$ cat src/rtl/interleaver_arb.sv
// interleaver_arb
//   Round-robin arbiter that lets one of two serial-bit requesters own a
//   complete interleaver frame. The winner streams FRAME_BITS bits into the
//   interleaver. The block then waits for FRAME_NIBBLES output-valid pulses,
//   or gives up after DRAIN_TIMEOUT cycles. One guard cycle follows, and the
//   block then returns to idle.
//
// Ports
//   clk, rst             clock; asynchronous active-high reset
//   s0_valid, s0_bit     requester 0 serial bit and its valid
//   s1_valid, s1_bit     requester 1 serial bit and its valid
//   s0_ready, s1_ready   bit accepted when valid && ready
//   ilv_load_en          interleaver load strobe (one cycle after acceptance)
//   ilv_in_bit           interleaver input bit (holds when not loading)
//   ilv_data_valid       interleaver output-valid pulse (counted in DRAIN only)
//   grant[1:0]           one-hot owner of the current frame
//   busy                 high whenever not idle
//   frame_done           one-cycle pulse after a normal drain
//   drain_err            one-cycle pulse after a drain timeout
//   frame_cnt[15:0]      completed frames (wrapping)
//   err_cnt[7:0]         drain timeouts (saturating)
//
// Build option
//   INTERLEAVER_ARB_STATS_EN: when defined, frame_cnt and err_cnt count.
//   When undefined, both outputs are tied to zero and have no registers.
module interleaver_arb #(
    parameter int FRAME_BITS    = 128,
    parameter int FRAME_NIBBLES = 32,
    parameter int DRAIN_TIMEOUT = 40
) (
    input  logic        clk,
    input  logic        rst,
    input  logic        s0_valid,
    input  logic        s0_bit,
    input  logic        s1_valid,
    input  logic        s1_bit,
    output logic        s0_ready,
    output logic        s1_ready,
    output logic        ilv_load_en,
    output logic        ilv_in_bit,
    input  logic        ilv_data_valid,
    output logic [1:0]  grant,
    output logic        busy,
    output logic        frame_done,
    output logic        drain_err,
    output logic [15:0] frame_cnt,
    output logic [7:0]  err_cnt
);

    typedef enum logic [1:0] {IDLE, LOAD, DRAIN, GUARD} state_t;

    state_t      state;
    state_t      state_nx;
    logic [1:0]  grant_nx;
    logic        done_nx;
    logic        err_nx;
    logic        rr_s1;      // s1 wins a tie when set (s0 was served last)
    logic [6:0]  bit_cnt;
    logic [5:0]  nib_cnt;
    logic [5:0]  cyc_cnt;
    logic        accept;
    logic        acc_bit;
    logic        last_bit;
    logic        nib_hit;
    logic        timeout;

    assign s0_ready = grant[0] && (state == LOAD);
    assign s1_ready = grant[1] && (state == LOAD);
    assign busy     = (state != IDLE);

    assign accept   = (s0_ready && s0_valid) || (s1_ready && s1_valid);
    assign acc_bit  = grant[1] ? s1_bit : s0_bit;
    assign last_bit = (bit_cnt == 7'(FRAME_BITS - 1));
    assign nib_hit  = ilv_data_valid && (nib_cnt == 6'(FRAME_NIBBLES - 1));
    assign timeout  = (cyc_cnt == 6'(DRAIN_TIMEOUT - 1));

    always_comb begin
        state_nx = state;
        grant_nx = grant;
        done_nx  = 1'b0;
        err_nx   = 1'b0;
        case (state)
            IDLE: begin
                if (s0_valid || s1_valid) begin
                    state_nx = LOAD;
                    if (s0_valid && (!s1_valid || !rr_s1)) grant_nx = 2'b01;
                    else                                   grant_nx = 2'b10;
                end
            end
            LOAD: begin
                if (accept && last_bit) state_nx = DRAIN;
            end
            DRAIN: begin
                // A completed count wins over a coincident timeout.
                if (nib_hit) begin
                    done_nx  = 1'b1;
                    state_nx = GUARD;
                end else if (timeout) begin
                    err_nx   = 1'b1;
                    state_nx = GUARD;
                end
            end
            GUARD: begin
                state_nx = IDLE;
                grant_nx = '0;
            end
            default: begin
                state_nx = IDLE;
                grant_nx = '0;
            end
        endcase
    end

    always_ff @(posedge clk or posedge rst) begin
        if (rst) begin
            state       <= IDLE;
            grant       <= '0;
            rr_s1       <= 1'b0;
            bit_cnt     <= '0;
            nib_cnt     <= '0;
            cyc_cnt     <= '0;
            ilv_load_en <= 1'b0;
            ilv_in_bit  <= 1'b0;
            frame_done  <= 1'b0;
            drain_err   <= 1'b0;
        end else begin
            state <= state_nx;
            grant <= grant_nx;
            if (state == IDLE && state_nx == LOAD) rr_s1 <= grant_nx[0];

            if (state == IDLE)  bit_cnt <= '0;
            else if (accept)    bit_cnt <= bit_cnt + 7'd1;

            if (state != DRAIN) begin
                nib_cnt <= '0;
                cyc_cnt <= '0;
            end else begin
                nib_cnt <= nib_cnt + 6'(ilv_data_valid);
                cyc_cnt <= cyc_cnt + 6'd1;
            end

            ilv_load_en <= accept;
            if (accept) ilv_in_bit <= acc_bit;

            frame_done <= done_nx;
            drain_err  <= err_nx;
        end
    end

`ifdef INTERLEAVER_ARB_STATS_EN
    always_ff @(posedge clk or posedge rst) begin
        if (rst) begin
            frame_cnt <= '0;
            err_cnt   <= '0;
        end else begin
            if (done_nx) frame_cnt <= frame_cnt + 16'd1;
            if (err_nx && err_cnt != '1) err_cnt <= err_cnt + 8'd1;
        end
    end
`else
    assign frame_cnt = '0;
    assign err_cnt   = '0;
`endif

endmodule

$ cat config.mk
export PLATFORM = asap7
export DESIGN_NAME = interleaver_arb
export DESIGN_NICKNAME = d
export VERILOG_FILES = /design/src/rtl/interleaver_arb.sv
export SDC_FILE = /design/constraint.sdc
export NUM_CORES = 1
export LEC_CHECK = 0
export BUFFER_PORTS_ARGS = -buffer_cell BUFx2_ASAP7_75t_R
export CAP_MARGIN = 20
export CORE_MARGIN = 2
export CORE_UTILIZATION = 45
export CORNER = BC
export DETAILED_ROUTE_END_ITERATION = 8
export HOLD_SLACK_MARGIN = 12.0
export PLACE_DENSITY_LB_ADDON = 0.15
export SYNTH_ARGS = -nofsm -noshare
export SYNTH_HDL_FRONTEND = slang
export SYNTH_SLANG_ARGS = --single-unit
$ cat constraint.sdc
# times in ps, capacitances in fF
create_clock -name clk -period 175 [get_ports clk]
set_input_delay 35 -clock clk [delete_from_list [all_inputs] [get_ports clk]]
set_output_delay 35 -clock clk [all_outputs]
set_load 3 [all_outputs]
==> impl_metrics.ini, run 1 <==
[run_status]
status = complete, but fails checks
failing_checks = setup timing

[place]
port_buffers = 15
gpl.final_weighted_congestion = 0.533
detailed_place.area_um2 = 27.0
detailedPlacementHpwl_um = 360

[worst_setup_path]
end_kind = output pin
startpoint_type = flip-flop
setup.worst_path.class = reg2out
timing.critical_path.required_ps = 140
worst-path-max-fanout = 6
data_arrival_time_at_the_worst_slack_endpoint_ps = 154
r2r.worst_path.cells = 7

[sta]
final-hold-violation-count = 0
grt_setup_unrepaired = true
final_max_slew_viol_count = 0
setup_violations = 2
layout_setup_ws_ps = -13.7
relSlewSlack_pct = 81.1
timing.fmax_ghz = 5.30
measured_slew_at_the_worst_slew_check_pin_ps = 60.4
ratio_of_final_minimum_period_to_clock_period_pct = 108
layout_min_cycle_time_ps = 189
clock-skew-final_ps = 5.20

[pwr]
worst_ir_drop_vdd_v = 0.00704
power_mw = 0.863
cellPowerDensity_nw_per_um2 = 30400
power_leakage_nw = 13.5

[logic_synthesis]
netlist_instances = 169
ys_top_cells_by_area = DFFASRHQNx1_ASAP7_75t_R, BUFx2_ASAP7_75t_R, AND3x1_ASAP7_75t_R
mappedNetlistArea_um2 = 23.5
ys_ff_latch = 28
synth_async_sr_flop_share_pct = 100
synthesis.yosys.warnings = 1
yosysTopAreaCell = DFFASRHQNx1_ASAP7_75t_R
ys_seq_area_share_pct = 45.1
synth_top_flop_cell = DFFASRHQNx1_ASAP7_75t_R
yosys.area.top_type_share_pct = 45.1
postSynthAreaPerCell_um2 = 0.139
synth.distinct_cells = 37

[routing]
drtIter0Drc = 27
drt_pass1_iterations = 3
m3_wirelength_um = 203
ant_nets = 0
num_vias = 1620
route.layer.m2.wl_um = 181
detailroute.wirelength.m4_um = 60
routed_wl_um = 465
route.detailed.drc = 0
routed_wire_length_per_instance_um = 1.66
route.detailed.vias_per_inst = 5.79

[die]
core-area_um2 = 50.0
design.die.area_um2 = 126
core.rowCount = 26
floorplan.io_pins = 40
die_w_um = 11.2
floorplan_die_height_um = 11.2
floorplan.initialDensity_pct = 47.0

[grt]
grt_start_max_net_pins = 29
grt_usage_pct = 4.45
wire_length_of_the_first_global_routing_pass_um = 730
globalRouteOverflowTotal = 0
first_global_vias = 1464

[job]
maxCapViolCount = 0

[clock_tree]
clock_tree_from_tritoncts = done
cts-htree-levels = 1
cts_inserted_buffers = 3
cts.clk_slew.worst_paths_ps = 37
cts_max_path_buffers = 2
clockRootBuffer = BUFx2_ASAP7_75t_R
insertion_delay_ps = 40
cts.sinks = 28

[cells_and_area]
fillerInstances = 254
layout.cells.most_common_list = DFFASRHQNx1_ASAP7_75t_R, TIEHIx1_ASAP7_75t_R, TIELOx1_ASAP7_75t_R
final_core_util_pct = 56.6
register_area_um2 = 10.6
postLayoutCellArea_um2 = 28.3
synthToLayoutAreaGrowth_pct = 20.5
final_net_count = 236
area_of_the_multi_input_gates_um2 = 9.96
antennaDiodeCount = 0
drive_above_1_share_pct = 29.8

[worst_hold_path]
worst_hold_path_type = in2async
## repair_timing
item,in CTS,in global routing
endpoints found under the hold margin,1,0
resized for setup,2,6
hold buffers,1,0
endpoints found under the setup margin,3,3
pin swaps,0,2
setup buffers,5,3
## final cells by class
| class | count | share of cell area, % |
|---|---|---|
| well taps | 52 | 5.35 |
| flip-flops and latches | 28 | 37.4 |
| tie cells | 52 | 8.02 |
| inverters | 17 | 3.24 |
| repair buffers | 32 | 9.41 |
| clock buffers | 4 | 1.39 |
| multi-input cells | 95 | 35.1 |
## cell families after synthesis
group                     count (synthesis)  share of synthesized area (%)
xor gates and xnor gates                  4                           2.73
AOI/OAI and AO/OA                        27                           13.9
DFF                                      28                           45.1
other                                     2                          0.372
buffers and inverters                    44                           12.4
and+or+nand+nor                          64                           25.4
## per-layer routing
layer | track usage [%] | vias up | share of wire [%]
M2 | 10.3 | 862 | 39
M7 | 0 | - | 0
M6 | 0 | 0 | 0
M5 | 1.25 | 0 | 4.3
M1 | - | 614 | -
M4 | 2.05 | 19 | 13
M3 | 8.12 | 125 | 44
## Yosys cell counts, types with 2 or more instances
cell and n:
DFFASRHQNx1_ASAP7_75t_R 28, BUFx2_ASAP7_75t_R 24, AND3x1_ASAP7_75t_R 17, INVx1_ASAP7_75t_R 13
OR3x1_ASAP7_75t_R 11, AO21x1_ASAP7_75t_R 7, NAND2x1_ASAP7_75t_R 7, OA21x2_ASAP7_75t_R 7
AND2x2_ASAP7_75t_R 6, NOR2x1_ASAP7_75t_R 6, OR4x1_ASAP7_75t_R 6, OAI21x1_ASAP7_75t_R 4
OR2x2_ASAP7_75t_R 3, XOR2x2_ASAP7_75t_R 3, AND2x4_ASAP7_75t_R 2, AND4x1_ASAP7_75t_R 2
BUFx3_ASAP7_75t_R 2, INVx3_ASAP7_75t_R 2
## final timing paths
kind	start	endpoint	slack, ps
min in group clk	s1_valid	rr_s1	18
setup / recovery	state[0]	s0_ready	-14
hold / removal	rst	bit_cnt[4]	13
hold reg to reg	ilv_in_bit	ilv_in_bit	51
max in group asynchronous	rst	nib_cnt[3]	143
setup reg to reg	state[0]	bit_cnt[5]	7
## worst max-delay path, cell delays in order, from the launching register on
cell,delay [ps]
DFFASRHQNx1_ASAP7_75t_R,50
BUFx3_ASAP7_75t_R,20
INVx5_ASAP7_75t_R,8
AND3x1_ASAP7_75t_R,20
BUFx3_ASAP7_75t_R,16
## power by group
part / switching [mW] / internal (mW)
combinational: 0.245 / 0.222
clock: 0.0740 / 0.0496
sequential: 0.0408 / 0.232
## registers in the layout, indices dropped and copies added, names as in the netlist
signal	flops
ilv_load_en	1
grant	2
state	2
nib_cnt	6
cyc_cnt	6
ilv_in_bit	1
bit_cnt	7
drain_err	1
frame_done	1
rr_s1	1
## metrics by stage
step                      setup TNS, ps  hold slack (ps)  setup slack [ps]  cells
after CTS                         -36.9             15.6             -13.1    277
final                             -25.4             13.0             -13.7    280
after detailed placement              0             49.6              17.6    267
after global routing              -40.6             13.6             -19.4    280
after global placement                0             49.1              19.6    267
after floorplan                       0             39.4              18.9    219
Power figures use the tool's default switching activity.
==> inputs of run 2 (changes only) <==
--- a/config.mk
+++ b/config.mk
@@ -5,6 +5,7 @@
 export SDC_FILE = /design/constraint.sdc
 export NUM_CORES = 1
 export LEC_CHECK = 0
+export ABC_AREA = 1
 export BUFFER_PORTS_ARGS = -buffer_cell BUFx2_ASAP7_75t_R
 export CAP_MARGIN = 20
 export CORE_MARGIN = 2
==> run 2 against run 1 <==
  * The flow still finishes with violations (setup timing)
  * Wire length is 2.8% lower
  * First-iteration DRC count is 22% higher
  * Count of clock-buffer cells in the layout shrank 1
  * Total power up 24%
  * Worst hold slack got worse by 0.065 ps
  * Cell area up 8.7%
  * Area after synthesis rose by 5.5%
  * Fmax is 5.1% higher
  * Critical path type is now reg2reg
  * Via count increased by 0.62%
==> impl_metrics.ini, run 2 <==
[run_status]
status = complete, but fails checks
failing_checks = setup timing

[grt]
grt_start_max_net_pins = 29
m4_usage_pct = 1.55
groute.layer.m3.usage_pct = 8.48
wire_length_of_the_first_global_routing_pass_um = 753
first_global_vias = 1580
grt_usage_pct = 4.28
gr-usage-m2_pct = 9.32
grt-busiest-layer = M2
globalRouteOverflowTotal = 0

[sta]
clock-skew-final_ps = 4.70
layout_min_cycle_time_ps = 180
measured_slew_at_the_worst_slew_check_pin_ps = 64.4
relSlewSlack_pct = 79.9
grt_setup_unrepaired = true
final-hold-violation-count = 0
layout_setup_ws_ps = -4.52
final_max_slew_viol_count = 0
finalHoldWorstSlack_ps = 12.9
timing.fmax_ghz = 5.57
setup_violations = 9
ratio_of_final_minimum_period_to_clock_period_pct = 103

[cells_and_area]
synthToLayoutAreaGrowth_pct = 24.2
instances_no_fill = 314
drive_above_1_share_pct = 26.0
largest_reg_flops = 7
final_net_count = 270
regMostFlops = bit_cnt
layout.cells.most_common_list = INVx1_ASAP7_75t_R, DFFASRHQNx1_ASAP7_75t_R, TIEHIx1_ASAP7_75t_R
top_regs = bit_cnt: 7 flops, cyc_cnt: 6 flops, nib_cnt: 6 flops
final_core_util_pct = 59.8
antennaDiodeCount = 0
layout.cells.most_common = INVx1_ASAP7_75t_R

[place]
gpl.final_weighted_congestion = 0.536
detailedPlacementHpwl_um = 346
port_buffers = 15
dp_worst_setup_slack_ps = 0.970
number_of_cells_after_detailed_placement = 291

[pwr]
part_of_the_total_power_dissipated_in_combinational_logic_pct = 61.9
switching_share_pct = 44.7
switchingPower_mw = 0.478
power_leakage_nw = 15.5
cellPowerDensity_nw_per_um2 = 34700
seq_power_share_pct = 28.5
worst_ir_drop_vdd_v = 0.00771
power.share.clock_pct = 9.7
p_int_mw = 0.590
power_mw = 1.07

[logic_synthesis]
postSynthAreaPerCell_um2 = 0.130
synth_top_flop_cell = DFFASRHQNx1_ASAP7_75t_R
synthesis.yosys.warnings = 1
yosysTopAreaCell = DFFASRHQNx1_ASAP7_75t_R
synth_async_sr_flop_share_pct = 100
ys_seq_area_share_pct = 42.8
netlist_instances = 191
ys_ff_latch = 28
synth.top_cells.by_count = INVx1_ASAP7_75t_R, DFFASRHQNx1_ASAP7_75t_R, BUFx2_ASAP7_75t_R
count_leader_synth = INVx1_ASAP7_75t_R
yosys.area.top_type_share_pct = 42.8
synth.distinct_cells = 27
ys_top_cells_by_area = DFFASRHQNx1_ASAP7_75t_R, BUFx2_ASAP7_75t_R, NAND2x1_ASAP7_75t_R
mappedNetlistArea_um2 = 24.8

[die]
floorplan_die_height_um = 11.4
die_w_um = 11.4
core.rowCount = 26
floorplan.io_pins = 40
floorplan.initialDensity_pct = 48.1
core-area_um2 = 51.6
design.die.area_um2 = 131

[routing]
route.detailed.drc = 0
ant_nets = 0
routed_wire_length_per_instance_um = 1.44
drtIter0Drc = 33
route.detailed.vias_per_inst = 5.19
num_vias = 1630
drt_pass1_iterations = 2
routed_wl_um = 452

[worst_setup_path]
slowest_cell_on_the_critical_path = DFFASRHQNx1_ASAP7_75t_R
data_arrival_time_at_the_worst_slack_endpoint_ps = 206
startpoint_type = flip-flop
end_kind = flip-flop
worst_path_largest_cell_delay_ps = 51
critPathTopFamily = simple AND/OR/NAND/NOR gates
worst-path-max-fanout = 6
setup.worst_path.class = reg2reg
timing.critical_path.required_ps = 201
path_cells = BUFx3 > BUFx6f > NOR2x2 > NAND3x2 > NAND2x2 > BUFx3 > AOI21x1 > NOR2x2
critical_path.n_buffers_inverters = 3

[clock_tree]
cts.clk_slew.worst_paths_ps = 37
cts.sinks = 28
cts-htree-levels = 1
cts_max_path_buffers = 2
cts_inserted_buffers = 3
clockRootBuffer = BUFx2_ASAP7_75t_R
insertion_delay_ps = 40
clock_tree_from_tritoncts = done
cts-hold-fix-buffers = 0

[worst_hold_path]
worst_hold_path_type = in2async

[job]
maxCapViolCount = 0
[run 2: worst paths after layout]
path                       depth (start not counted)  slack [ps]         end           start
setup / recovery                                   8          -5  bit_cnt[2]        state[0]
hold / removal                                     3          13    grant[0]             rst
setup reg to reg                                   8          -5  bit_cnt[2]        state[0]
hold reg to reg                                    1          42  nib_cnt[2]      nib_cnt[2]
max in group asynchronous                          3         143  bit_cnt[6]             rst
min in group clk                                   3          17  nib_cnt[1]  ilv_data_valid
[run 2: worst min-delay path: stages]
cell and delay (ps):
BUFx2_ASAP7_75t_R 11, INVx1_ASAP7_75t_R 5, BUFx3_ASAP7_75t_R 31
[run 2: per-layer routing]
layer	vias to the layer above	wire length, um
M7	-	0
M1	649	-
M4	18	32
M3	71	211
M6	0	0
M2	892	188
M5	0	20
[run 2: cell type report]
cell class,instances,area (um^2)
Tap cell,52,1.52
Timing Repair Buffer,42,3.85
Sequential cell,28,10.6
Clock inverter,1,0.0729
Inverter,37,1.76
Clock buffer,3,0.219
Tie cell,52,2.27
Multi-Input combinational cell,99,10.5
Fill cell,326,20.7
[run 2: cell families (layout without fill, tap and decap cells)]
group	Yosys count	count (layout)	share of synthesized area, %
compound gates	31	31	13.6
buf+inv	63	83	15.3
simple gates	67	68	28.0
other cells	2	52	0.353
flops	28	28	42.8
[run 2: power groups by stage]
stage | clock network (mW) | logic [mW] | registers [mW]
global placement | 0 | 0.502 | 0.313
finish | 0.103 | 0.661 | 0.304
floorplan | 0 | 0.451 | 0.310
CTS | 0.106 | 0.647 | 0.305
global route | 0.112 | 0.690 | 0.307
detailed placement | 0 | 0.505 | 0.315
[run 2: metrics by stage]
stage | cell area (um^2) | setup TNS (ps)
final | 30.8 | -29.8
after detailed placement | 28.3 | 0
after floorplan | 27.0 | 0
after CTS | 30.6 | -24.9
after global placement | 28.3 | 0
after global routing | 30.8 | -84.1
[run 2: repair_timing]
item,4_1_cts,5_1_grt
pin swaps,10,6
resized for setup,13,0
setup buffers,17,2
setup endpoints to repair,5,12
gates cloned,1,0
==> inputs of run 3 (changes only) <==
--- a/config.mk
+++ b/config.mk
@@ -9,11 +9,12 @@
 export BUFFER_PORTS_ARGS = -buffer_cell BUFx2_ASAP7_75t_R
 export CAP_MARGIN = 20
 export CORE_MARGIN = 2
-export CORE_UTILIZATION = 45
+export CORE_UTILIZATION = 55
 export CORNER = BC
 export DETAILED_ROUTE_END_ITERATION = 8
 export HOLD_SLACK_MARGIN = 12.0
 export PLACE_DENSITY_LB_ADDON = 0.15
+export SETUP_SLACK_MARGIN = 30.0
 export SYNTH_ARGS = -nofsm -noshare
 export SYNTH_HDL_FRONTEND = slang
 export SYNTH_SLANG_ARGS = --single-unit
==> run 3 against run 2 <==
  * The run still ends with setup timing unresolved
  * Sequential share of layout area shrank 1.5 points
  * Clock power is essentially flat
  * Clock skew shrank 0.51 ps
  * Fmax shrank 3.5%
  * Non-clock buffer count grew 14
  * Critical path depth shrank 4
  * First-iteration DRC count grew 3.0%
  * Worst setup slack lost 6.6 ps
  * Count of clock-buffer cells in the layout is the same
  * Sequential power is essentially flat
  * Worst hold slack gained 6.9 ps
  * Via count grew 4.2%
==> impl_metrics.ini, run 3 (synthesis gave the netlist of run 2 again) <==
[run_status]
status = complete, but fails checks
failing_checks = setup timing

[die]
design.die.area_um2 = 115
floorplan.io_pins = 40
floorplan.initialDensity_pct = 57.7
core.rowCount = 24
die_w_um = 10.7
floorplan_die_height_um = 10.7
core-area_um2 = 43.0

[sta]
final_max_slew_viol_count = 0
measured_slew_at_the_worst_slew_check_pin_ps = 62.1
clock-skew-final_ps = 4.19
layout_setup_ws_ps = -11.1
timing.fmax_ghz = 5.37
grt_setup_unrepaired = true
layout_min_cycle_time_ps = 186
setup_violations = 5
finalHoldWorstSlack_ps = 19.8
final-hold-violation-count = 0
relSlewSlack_pct = 80.6
ratio_of_final_minimum_period_to_clock_period_pct = 106

[place]
dp_worst_setup_slack_ps = 2.50
detailedPlacementHpwl_um = 326
detailed_place.area_um2 = 28.1
gpl.final_weighted_congestion = 0.516
port_buffers = 15

[cells_and_area]
final_net_count = 283
postLayoutCellArea_um2 = 32.2
top_regs = bit_cnt: 7 flops, cyc_cnt: 6 flops, nib_cnt: 6 flops
regMostFlops = bit_cnt
area_of_the_multi_input_gates_um2 = 10.5
register_area_um2 = 10.6
layout.cells.most_common = BUFx3_ASAP7_75t_R
fillerInstances = 219
layout.cells.most_common_list = BUFx3_ASAP7_75t_R, INVx1_ASAP7_75t_R, DFFASRHQNx1_ASAP7_75t_R, TIEHIx1_ASAP7_75t_R, TIELOx1_ASAP7_75t_R
largest_reg_flops = 7
synthToLayoutAreaGrowth_pct = 29.7
drive_above_1_share_pct = 31.3
antennaDiodeCount = 0

[routing]
routed_wl_um = 455
m3_wirelength_um = 226
drt_pass1_iterations = 2
num_vias = 1698
drtIter0Drc = 34
routed.top_layer = M5
route.detailed.vias_per_inst = 5.26
ant_nets = 0
route.layer.m2.wl_um = 174
detailroute.wirelength.m4_um = 39
route.detailed.drc = 0
routed_wire_length_per_instance_um = 1.41

[pwr]
switching_share_pct = 43.3
worst_ir_drop_vdd_v = 0.00788
switchingPower_mw = 0.497
power_leakage_nw = 17.4
cellPowerDensity_nw_per_um2 = 35700
p_int_mw = 0.651
part_of_the_total_power_dissipated_in_combinational_logic_pct = 64.8
power.share.clock_pct = 8.8
seq_power_share_pct = 26.3

[grt]
wire_length_of_the_first_global_routing_pass_um = 699
grt_start_max_net_pins = 29
first_global_vias = 1515
globalRouteOverflowTotal = 0
grt_usage_pct = 4.76

[clock_tree]
insertion_delay_ps = 39
cts.sinks = 28
cts-htree-levels = 1
cts.clk_slew.worst_paths_ps = 36
cts_max_path_buffers = 2
clockRootBuffer = BUFx2_ASAP7_75t_R
clock_tree_from_tritoncts = done
cts_inserted_buffers = 3

[worst_hold_path]
worst_hold_path_type = in2reg

[worst_setup_path]
startpoint_type = flip-flop
timing.critical_path.required_ps = 140
end_kind = output pin
setup.worst_path.class = reg2out
worst-path-max-fanout = 3
data_arrival_time_at_the_worst_slack_endpoint_ps = 151

[job]
maxCapViolCount = 0
[run 3: cell types whose count changed in the layout (fill, tap and decap cells not counted)]
cell	delta
BUFx3_ASAP7_75t_R	+17
BUFx2_ASAP7_75t_R	-5
NAND2x1_ASAP7_75t_R	-3
BUFx6f_ASAP7_75t_R	+2
INVx1_ASAP7_75t_R	-2
NAND2x2_ASAP7_75t_R	+2
INVx2_ASAP7_75t_R	+1
INVx3_ASAP7_75t_R	+1
[run 3: area by class of cell]
cell class,instances,area share (%)
timing repair buffer,56,16.3
inverter,37,5.62
clock inverter,1,0.226
multi-input combinational,98,32.7
tie,52,7.07
clock buffer,3,0.679
tap,48,4.35
sequential,28,33.0
[run 3: layer usage]
layer | up-vias | GRT usage, %
M7 | - | 0
M1 | 675 | -
M2 | 910 | 10.2
M4 | 21 | 1.54
M5 | 0 | 1.29
M3 | 92 | 9.96
M6 | 0 | 0
[run 3: critical path, stage by stage, from the launching register on]
cell,delay (ps)
DFFASRHQNx1_ASAP7_75t_R,52
INVx1_ASAP7_75t_R,13
BUFx3_ASAP7_75t_R,16
AND3x1_ASAP7_75t_R,17
BUFx3_ASAP7_75t_R,15
[run 3: power groups by stage]
stage                     Sequential, mW  Clock [mW]  Combinational, mW
after floorplan                    0.310           0              0.450
after global placement             0.314           0              0.498
after detailed placement           0.315           0              0.501
after CTS                          0.302       0.103              0.689
after global routing               0.306       0.110              0.774
final                              0.302       0.102              0.744
[run 3: path summary, 6_finish.rpt]
| check | start | to | slack (ps) | depth (start not counted) |
|---|---|---|---|---|
| max | state[0] | s0_ready | -11 | 4 |
| min | ilv_data_valid | nib_cnt[1] | 20 | 3 |
| max reg2reg | state[0] | bit_cnt[4] | -0.2 | 8 |
| min reg2reg | nib_cnt[2] | nib_cnt[2] | 41 | 1 |
| max in group asynchronous | rst | cyc_cnt[1] | 132 | 4 |
| min in group asynchronous | rst | nib_cnt[4] | 26 | 4 |
[run 3: metrics by stage]
stage                     TNS, ps  utilization, %  total power, mW  instances
after floorplan                 0               -            0.761        241
after global placement          0            65.2            0.811        285
after detailed placement        0            65.2            0.816        285
after CTS                   -32.3            72.9             1.09        314
after global routing        -74.3            74.8             1.19        323
final                       -28.9            74.8             1.15        323
[run 3: repair_timing]
action,in CTS,in global routing
pin swaps,14,12
endpoints found under the setup margin,26,31
hold buffers,0,1
setup buffers,25,8
endpoints found under the hold margin,0,1
gates resized for setup,23,4
